$ cat config.mk
export PLATFORM = asap7
export DESIGN_NAME = signed_rshift_mul_ctrl_flat
export DESIGN_NICKNAME = d
export VERILOG_FILES = /design/src/rtl/signed_rshift_mul_ctrl_if.sv /design/src/rtl/signed_rshift_mul_ctrl.sv /design/src/flat_wrapper.sv
export SDC_FILE = /design/constraint.sdc
export NUM_CORES = 1
export LEC_CHECK = 0
export BUFFER_PORTS_ARGS = -buffer_cell BUFx2_ASAP7_75t_R
export CELL_PAD_IN_SITES_DETAIL_PLACEMENT = 1
export CELL_PAD_IN_SITES_GLOBAL_PLACEMENT = 2
export CORE_AREA = 1 1 7.6 7.8
export CORNER = TC
export DETAILED_ROUTE_END_ITERATION = 10
export DIE_AREA = 0 0 8.6 8.8
export PLACE_DENSITY_LB_ADDON = 0.25
export SLEW_MARGIN = 20
export SYNTH_ARGS = -nofsm -noshare
export SYNTH_HDL_FRONTEND = slang
export SYNTH_SLANG_ARGS = --single-unit
$ cat constraint.sdc
# times in ps, capacitances in fF
create_clock -name clk -period 230 [get_ports clk]
set_input_delay 23 -clock clk [delete_from_list [all_inputs] [get_ports clk]]
set_output_delay 23 -clock clk [all_outputs]
set_load 1 [all_outputs]
$ cat src/rtl/signed_rshift_mul_ctrl_if.sv
// Operand/product handshake bundle for signed_rshift_mul_ctrl.
// master: the side that supplies operands and takes products.
// slave: the sequencer.
interface signed_rshift_mul_ctrl_if #(
    parameter int unsigned k = 3
) ();
    logic           in_valid;
    logic           in_ready;
    logic [k-1:0]   a_in;
    logic [k-1:0]   b_in;
    logic [2*k-1:0] prod;
    logic           out_valid;
    logic           out_ready;

    modport master (
        output in_valid, a_in, b_in, out_ready,
        input  in_ready, prod, out_valid
    );

    modport slave (
        input  in_valid, a_in, b_in, out_ready,
        output in_ready, prod, out_valid
    );
endinterface

$ cat src/rtl/signed_rshift_mul_ctrl.sv
// Sequencer for a k-bit right-shift signed multiplier datapath.
// Accepts an operand pair, runs k add/shift iterations (the last one
// subtracts), captures the product in the single cycle it is valid and
// holds it until the consumer takes it.
module signed_rshift_mul_ctrl #(
    parameter int unsigned k = 3
) (
    input  logic                    clk,
    input  logic                    rst_n,
    signed_rshift_mul_ctrl_if.slave bus,
    output logic [k-1:0]            m_cand,
    output logic [k-1:0]            m_ier,
    output logic                    start,
    output logic                    sel,
    output logic                    done,
    input  logic [2*k:0]            mul_result,
    output logic                    busy
);

    localparam int unsigned CntW = $clog2(k) + 1;
    localparam logic [CntW-1:0] LastIter = CntW'(k - 1);

    typedef enum logic [2:0] {
        StIdle,
        StLoad,
        StRun,
        StCapt,
        StHold
    } state_e;

    state_e          state_q, state_d;
    logic [CntW-1:0] cnt_q, cnt_d;
    logic [k-1:0]    m_cand_q, m_cand_d;
    logic [k-1:0]    m_ier_q, m_ier_d;
    logic [2*k-1:0]  prod_q, prod_d;

    // Bit 2k is a redundant copy of the product sign.
    logic unused_sign;
    assign unused_sign = mul_result[2*k];

    // State, counter, operand and product registers.
    always_ff @(posedge clk or negedge rst_n) begin
        if (!rst_n) begin
            state_q  <= StIdle;
            cnt_q    <= '0;
            m_cand_q <= '0;
            m_ier_q  <= '0;
            prod_q   <= '0;
        end else begin
            state_q  <= state_d;
            cnt_q    <= cnt_d;
            m_cand_q <= m_cand_d;
            m_ier_q  <= m_ier_d;
            prod_q   <= prod_d;
        end
    end

    // Next-state and strobe decode; strobes depend on state and cnt only.
    always_comb begin
        state_d       = state_q;
        cnt_d         = cnt_q;
        m_cand_d      = m_cand_q;
        m_ier_d       = m_ier_q;
        prod_d        = prod_q;
        start         = 1'b0;
        sel           = 1'b0;
        done          = 1'b0;
        busy          = 1'b1;
        bus.in_ready  = 1'b0;
        bus.out_valid = 1'b0;

        unique case (state_q)
            StIdle: begin
                busy         = 1'b0;
                bus.in_ready = rst_n;
                if (bus.in_valid) begin
                    m_cand_d = bus.a_in;
                    m_ier_d  = bus.b_in;
                    state_d  = StLoad;
                end
            end
            StLoad: begin
                start   = 1'b1;
                cnt_d   = '0;
                state_d = StRun;
            end
            StRun: begin
                // Final iteration weights the multiplier sign bit negatively.
                sel   = (cnt_q == LastIter);
                cnt_d = cnt_q + 1'b1;
                if (cnt_q == LastIter) begin
                    state_d = StCapt;
                end
            end
            StCapt: begin
                // The datapath result is only valid during this one cycle.
                done    = 1'b1;
                prod_d  = mul_result[2*k-1:0];
                state_d = StHold;
            end
            StHold: begin
                bus.out_valid = 1'b1;
                if (bus.out_ready) begin
                    state_d = StIdle;
                end
            end
            default: begin
                state_d = StIdle;
            end
        endcase
    end

    assign bus.prod = prod_q;
    assign m_cand   = m_cand_q;
    assign m_ier    = m_ier_q;

endmodule

$ cat src/flat_wrapper.sv
// flat-port wrapper written by rule: the top's interface ports become plain ports
module signed_rshift_mul_ctrl_flat 
#(
    parameter int unsigned k = 3
)
  (clk, rst_n, m_cand, m_ier, start, sel, done, mul_result, busy, bus_in_valid, bus_a_in, bus_b_in, bus_out_ready, bus_in_ready, bus_prod, bus_out_valid);
  signed_rshift_mul_ctrl_if #(.k(k)) bus_i ();
  input  logic clk;
  input  logic rst_n;
  output logic [k-1:0] m_cand;
  output logic [k-1:0] m_ier;
  output logic start;
  output logic sel;
  output logic done;
  input  logic [2*k:0] mul_result;
  output logic busy;
  input wire logic [$bits(bus_i.in_valid)-1:0] bus_in_valid;
  input wire logic [$bits(bus_i.a_in)-1:0] bus_a_in;
  input wire logic [$bits(bus_i.b_in)-1:0] bus_b_in;
  input wire logic [$bits(bus_i.out_ready)-1:0] bus_out_ready;
  output wire logic [$bits(bus_i.in_ready)-1:0] bus_in_ready;
  output wire logic [$bits(bus_i.prod)-1:0] bus_prod;
  output wire logic [$bits(bus_i.out_valid)-1:0] bus_out_valid;
  assign bus_i.in_valid = bus_in_valid;
  assign bus_i.a_in = bus_a_in;
  assign bus_i.b_in = bus_b_in;
  assign bus_i.out_ready = bus_out_ready;
  assign bus_in_ready = bus_i.in_ready;
  assign bus_prod = bus_i.prod;
  assign bus_out_valid = bus_i.out_valid;
  signed_rshift_mul_ctrl #(.k(k)) u_core (.clk(clk), .rst_n(rst_n), .bus(bus_i), .m_cand(m_cand), .m_ier(m_ier), .start(start), .sel(sel), .done(done), .mul_result(mul_result), .busy(busy));
endmodule
==> results of run 1 <==
==> placed cells by master, fill, tap and decap left out <==
| cell | netlist | layout |
|---|---|---|
| AND4x2 | 1 | 1 |
| BUFx2 | 2 | 38 |
| BUFx8 | 0 | 1 |
| AND3x4 | 0 | 1 |
| AO21x1 | 4 | 4 |
| OR3x1 | 2 | 2 |
| OA21x2 | 7 | 7 |
| AND3x1 | 4 | 3 |
| BUFx4f | 0 | 1 |
| AO21x2 | 4 | 4 |
| NOR2x1 | 7 | 7 |
| INVx2 | 1 | 2 |
| INVx1 | 20 | 19 |
| BUFx3 | 1 | 18 |
| OAI21x1 | 1 | 1 |
| OR4x1 | 7 | 7 |
| TIEHIx1 | 1 | 18 |
| NAND2x1 | 1 | 1 |
| AND2x2 | 5 | 5 |
| AO31x2 | 1 | 1 |
| BUFx6f | 2 | 3 |
| AND4x1 | 2 | 2 |
| DFFASRHQNx1 | 18 | 18 |
| XOR2x2 | 1 | 1 |
==> power groups by stage <==
stage	sequential, mW	combinational (mW)	clock (mW)
after floorplan	0.186	0.196	0
after global placement	0.191	0.257	0
after detailed placement	0.192	0.260	0
after CTS	0.188	0.289	0.0583
after global routing	0.190	0.320	0.0607
final	0.187	0.304	0.0573
==> per-layer routing <==
metal	routed length (µm)	vias up	GRT usage [%]	share of wire, %
M7	0	-	0	0
M2	112	564	9.37	40
M4	16	22	2.04	5.7
M1	-	420	-	-
M5	17	0	2.64	6.0
M6	0	0	0	0
M3	136	40	9.58	48
==> worst min-delay path, stage by stage <==
cell and delay, ps:
BUFx2 13, BUFx2 17, BUFx3 33
==> repair_timing <==
action	4_1_cts	5_1_grt
setup endpoints to repair	6	6
hold buffers	8	0
endpoints found under the hold margin	25	0
pin swaps	4	0
gates resized for setup	8	5
setup buffers	6	5
==> worst max path at each step <==
stage | startpoint | to | slack, ps | depth (start not counted)
2_1_floorplan | u_core.state_q[1] | u_core.bus.prod[0] | 39 | 4
3_3_place_gp | u_core.state_q[2] | u_core.m_ier[0] | 24 | 3
3_5_place_dp | u_core.state_q[2] | u_core.m_cand[2] | 23 | 3
4_1_cts | u_core.state_q[0] | bus_in_ready | -13 | 4
5_1_grt | u_core.state_q[1] | sel | -19 | 4
6_report | u_core.state_q[1] | bus_in_ready | -10 | 4
==> through the flow <==
stage	util (%)	cells	area [µm²]
after floorplan	-	109	13.7
after global placement	41.4	190	17.5
after detailed placement	41.4	190	17.5
after CTS	45.3	208	19.2
after global routing	46.8	213	19.8
final	46.8	213	19.8
==> registers in the layout (all words and copies together) (netlist names) <==
name,count
u_core.bus.prod,6
u_core.cnt_q,3
u_core.m_cand,3
u_core.m_ier,3
u_core.state_q,3
==> cell type report <==
class,instances,area [µm²]
Tie cell,18,0.787
Tap cell,48,1.40
Clock buffer,4,0.394
Inverter,21,0.948
Fill cell,319,22.5
Sequential cell,18,6.82
Multi-Input combinational cell,47,4.80
Timing Repair Buffer,57,4.68
==> logic make-up (layout without fill, tap and decap cells) <==
| kind of cell | after synthesis | in the layout | synth area share [%] |
|---|---|---|---|
| AND/OR/NAND/NOR | 29 | 29 | 20.7 |
| flip-flops | 18 | 18 | 52.5 |
| AO/OA/AOI/OAI | 17 | 17 | 14.0 |
| buffers and inverters | 26 | 82 | 11.2 |
| other | 1 | 18 | 0.336 |
| XOR/XNOR | 1 | 1 | 1.23 |
==> results_dict.tcl, run 1 <==
set metrics [dict create \
    clock_power_share_pct 10.5 \
    slew_headroom_pct 80.5 \
    peakVddDrop_v 0.00391 \
    dr.first_iter.drc_count 7 \
    start_util_pct 30.7 \
    first_global_vias 1110 \
    slowest_stage "DFFASRHQNx1" \
    finalClockSkew_ps 3.81 \
    critical_path_buf_inv_count 2 \
    endpoint_kind "output pin" \
    pwr-share-comb_pct 55.4 \
    fin_setup_tns_ps -35.0 \
    core_um2 42.3 \
    insertion_delay_to_the_later_sink_of_the_worst_skew_pair_ps 45 \
    critPathRequiredTime_ps 207 \
    tritoncts.num_buffers 3 \
    seqPwrFrac_pct 34.1 \
    worst_r2r_endpoint "u_core.bus.prod[0]" \
    die-height_um 8.80 \
    worstSetupStartpointType "register" \
    grt_remaining_overflow 0 \
    cts_tree "built" \
    grt_start_max_net_pins 19 \
    holdCritPathClass "in -> async" \
    worst_pin_slew_ps 62.5 \
    clock_tree.htree_level_count 1 \
    net-switching-power_uw 189 \
    violations "setup timing" \
    synth_top_cells_by_area "DFFASRHQNx1, INVx1, OA21x2, OR4x1, NOR2x1" \
    synth_area_um2 13.0 \
    post_drt_wl_per_cell_um 1.33 \
    place.detailed.hpwl_um 211 \
    num_vias 1046 \
    synth_seq_cells 18 \
    grt_setup_unrepaired "true" \
    die_width_um 8.60 \
    count_of_input_and_output_buffers 33 \
    cell_chain_critical_path "BUFx4f > AND3x1 > AND2x2 > BUFx3" \
    switching_part_of_the_total_pct 34.4 \
    final_net_count 183 \
    leading_area_contributor_after_synthesis "DFFASRHQNx1" \
    setup_slack_ps -9.94 \
    placementRows 24 \
    timing.final.hold_violations 0 \
    ys.flop_type "DFFASRHQNx1" \
    postSynthCellCount 92 \
    synthDominantCellAreaShare_pct 52.5 \
    cts.root.buffer_cell "BUFx2" \
    ys_seq_area_share_pct 52.5 \
    post-route-drc-count 0 \
    critPathTopFamily "flip-flops" \
    maxSlewViolCount 0 \
    finalWirelength_um 283 \
    viasPerCell 4.91 \
    critical_path_arrival_ps 217 \
    r2r_slack_ps 13 \
    design.die.area_um2 75.7 \
    synth.top_cells.by_count "INVx1, DFFASRHQNx1, NOR2x1, OA21x2, OR4x1" \
    cp_slowest_stage_delay_ps 71 \
    post-layout-total-power_uw 548 \
    top_level_ports 35 \
    syn2layout_area_growth_pct 52.5 \
    drt_pre_antenna_iters 2 \
    clock-sinks 18 \
    max_clock_buf_depth 2 \
    antenna-diode-count 0 \
    intPower_uw 360 \
    gp_congestion 0.486 \
    most_instantiated_library_cell_after_synthesis "INVx1" \
    power_density_nw_per_um2 27600 \
    timing.hold.ws_ps 5.28 \
    finalCritPeriodShare_pct 104 \
    setup_violating_endpoint_count_in_the_final_report 5 \
    grtUsageTotal_pct 4.82 \
    synth_warnings 1 \
    dpl_ws_ps 22.9 \
    total_leakage_power_nw 14.5 \
    post_route_cells_drive_above_1_share_pct 50.3 \
    outcome "finished, violations left" \
    postRouteAntennaNets 0 \
    ys_types 21 \
    path_clk_slew_ps 32 \
    critical_path.max_fanout 12 \
    average_cell_area_after_synthesis_um2 0.141 \
    timing.setup.critical_path_class "reg -> out" \
    post_synthesis_async_set_or_reset_flop_share_pct 100 \
    maxCapViolCount 0 \
    grt_pass1_wl_um 467 \
    timing.rr.start "u_core.state_q[0]" \
    worst_r2r_path_cells 6 \
    achievable-frequency_mhz 4170 \
    final.min_clock_period_ps 240 \
]
Note: power is estimated with default switching activity, not from simulation.
==> run 2, diff against run 1 <==
--- a/config.mk
+++ b/config.mk
@@ -6,12 +6,13 @@
 export NUM_CORES = 1
 export LEC_CHECK = 0
 export BUFFER_PORTS_ARGS = -buffer_cell BUFx2_ASAP7_75t_R
-export CELL_PAD_IN_SITES_DETAIL_PLACEMENT = 1
+export CELL_PAD_IN_SITES_DETAIL_PLACEMENT = 0
 export CELL_PAD_IN_SITES_GLOBAL_PLACEMENT = 2
 export CORE_AREA = 1 1 7.6 7.8
 export CORNER = TC
 export DETAILED_ROUTE_END_ITERATION = 10
 export DIE_AREA = 0 0 8.6 8.8
+export MAX_ROUTING_LAYER = M5
 export PLACE_DENSITY_LB_ADDON = 0.25
 export SLEW_MARGIN = 20
 export SYNTH_ARGS = -nofsm -noshare
==> run 2 against run 1 <==
The flow still finishes with violations (setup timing). Setup slack improved by 3.3 ps. Die area unchanged. Critical endpoint is now sel. Total power increased by 3.1%. Non-clock buffer count increased by 3.
==> results_dict.tcl, run 2 (same netlist as run 1, synthesis figures left out) <==
set metrics [dict create \
    cts.root.buffer_cell "BUFx2" \
    place.detailed.hpwl_um 194 \
    holdCritPathClass "in -> async" \
    violations "setup timing" \
    post_drt_wl_per_cell_um 1.22 \
    grt_remaining_overflow 0 \
    core_utilization_of_the_finished_layout_pct 47.7 \
    insertion_delay_to_the_later_sink_of_the_worst_skew_pair_ps 45 \
    finalClockSkew_ps 4.18 \
    grt_start_max_net_pins 19 \
    pwr-share-comb_pct 57.1 \
    path_clk_slew_ps 32 \
    peakVddDrop_v 0.00445 \
    placementRows 24 \
    achievable-frequency_mhz 4230 \
    timing.setup.critical_path_class "reg -> out" \
    most_common_library_cell_in_the_layout_ignoring_fill_and_taps "BUFx2" \
    endpoint_kind "output pin" \
    design.die.area_um2 75.7 \
    setup_violating_endpoint_count_in_the_final_report 4 \
    outcome "finished, violations left" \
    worst_r2r_endpoint "u_core.cnt_q[2]" \
    syn2layout_area_growth_pct 55.3 \
    clock-sinks 18 \
    setup_slack_ps -6.64 \
    slew_headroom_pct 80.8 \
    grtUsageTotal_pct 6.00 \
    post-route-drc-count 0 \
    post_route_cells_drive_above_1_share_pct 51.8 \
    critPathRequiredTime_ps 207 \
    first_global_vias 1102 \
    final.min_clock_period_ps 237 \
    count_of_input_and_output_buffers 33 \
    tritoncts.num_buffers 3 \
    viasPerCell 4.90 \
    gp_congestion 0.524 \
    core_um2 42.3 \
    start_util_pct 30.7 \
    net-switching-power_uw 191 \
    finalCritPeriodShare_pct 103 \
    power_density_nw_per_um2 28000 \
    final_net_count 186 \
    worst_r2r_path_cells 5 \
    multiInputGateArea_um2 4.80 \
    postRouteAntennaNets 0 \
    maxSlewViolCount 0 \
    drt_pre_antenna_iters 2 \
    critical_path_arrival_ps 214 \
    die_width_um 8.60 \
    cell_chain_critical_path "INVx2 > AND4x1 > AND2x2 > BUFx3" \
    clock_power_share_pct 10.1 \
    critical_path.max_fanout 4 \
    grt_setup_unrepaired "true" \
    antenna-diode-count 0 \
    die-height_um 8.80 \
    fin_setup_tns_ps -21.2 \
    maxCapViolCount 0 \
    clock_tree.htree_level_count 1 \
    top_level_ports 35 \
    max_clock_buf_depth 2 \
    cts_tree "built" \
    worst_pin_slew_ps 61.4 \
    slowest_stage "DFFASRHQNx1" \
    switching_part_of_the_total_pct 33.8 \
    dr.first_iter.drc_count 17 \
    timing.hold.ws_ps 5.39 \
    worstSetupStartpointType "register" \
    largest_register_ffs 6 \
    grt_pass1_wl_um 450 \
    most-common-layout-cells "BUFx2, BUFx3, INVx1, DFFASRHQNx1, TIEHIx1" \
    timing.rr.start "u_core.state_q[1]" \
    seqPwrFrac_pct 32.7 \
    cp_slowest_stage_delay_ps 79 \
    fill_cells 253 \
    num_vias 1058 \
    timing.final.hold_violations 0 \
    finalWirelength_um 264 \
    intPower_uw 374 \
    r2r_slack_ps 6 \
    seq_area_um2 6.82 \
    post-layout-total-power_uw 565 \
    total_leakage_power_nw 15.1 \
]
-- run 2: worst max path at each step --
| stage | start | endpoint | slack [ps] | depth (start not counted) |
|---|---|---|---|---|
| finish | u_core.state_q[1] | sel | -7 | 4 |
| global route | u_core.state_q[0] | start | -16 | 4 |
| CTS | u_core.state_q[1] | sel | -9 | 4 |
| detailed placement | u_core.state_q[2] | u_core.m_ier[0] | 24 | 3 |
| global placement | u_core.state_q[2] | u_core.m_ier[0] | 24 | 3 |
| floorplan | u_core.state_q[1] | u_core.bus.prod[0] | 39 | 4 |
-- run 2: power groups by stage --
stage	Sequential (mW)	Clock (mW)	Combinational, mW
CTS	0.185	0.0586	0.321
global route	0.188	0.0609	0.340
detailed placement	0.192	0	0.258
finish	0.185	0.0571	0.323
global placement	0.191	0	0.257
floorplan	0.186	0	0.196
-- run 2: cell type report --
cell class,instances,share of cell area (%)
Sequential cell,18,33.8
Multi-Input combinational cell,47,23.8
Timing Repair Buffer,60,24.9
Tap cell,48,6.93
Clock buffer,4,1.95
Tie cell,18,3.90
Inverter,21,4.77
-- run 2: through the flow --
stage	std cells	instance area, µm²	setup slack, ps
finish	216	20.2	-6.64
global route	216	20.2	-15.6
CTS	215	20.1	-9.08
detailed placement	190	17.5	23.8
global placement	190	17.5	24.4
floorplan	109	13.7	38.7
-- run 2: worst max-delay path, delay by kind of cell, from the launching register on --
family	cells	cell delay [ps]
flip-flops	1	79
AND/OR/NAND/NOR	2	56
buffers and inverters	2	34
-- run 2: per-layer routing --
metal  vias up  global-route usage [%]  wire length [µm]
M4          22                    1.18                10
M1         426                       -                 -
M6           0                       -                 0
M5           0                    2.30                15
M7           -                       -                 0
M3          44                    8.90               123
M2         566                    10.2               115
-- run 2: timing repair --
| item | 4_1_cts | 5_1_grt |
|---|---|---|
| setup endpoints to repair | 6 | 6 |
| setup buffers | 13 | 1 |
| pin swaps | 6 | 1 |
| hold buffers | 8 | 0 |
| gates resized for setup | 12 | 2 |
| endpoints found under the hold margin | 25 | 0 |
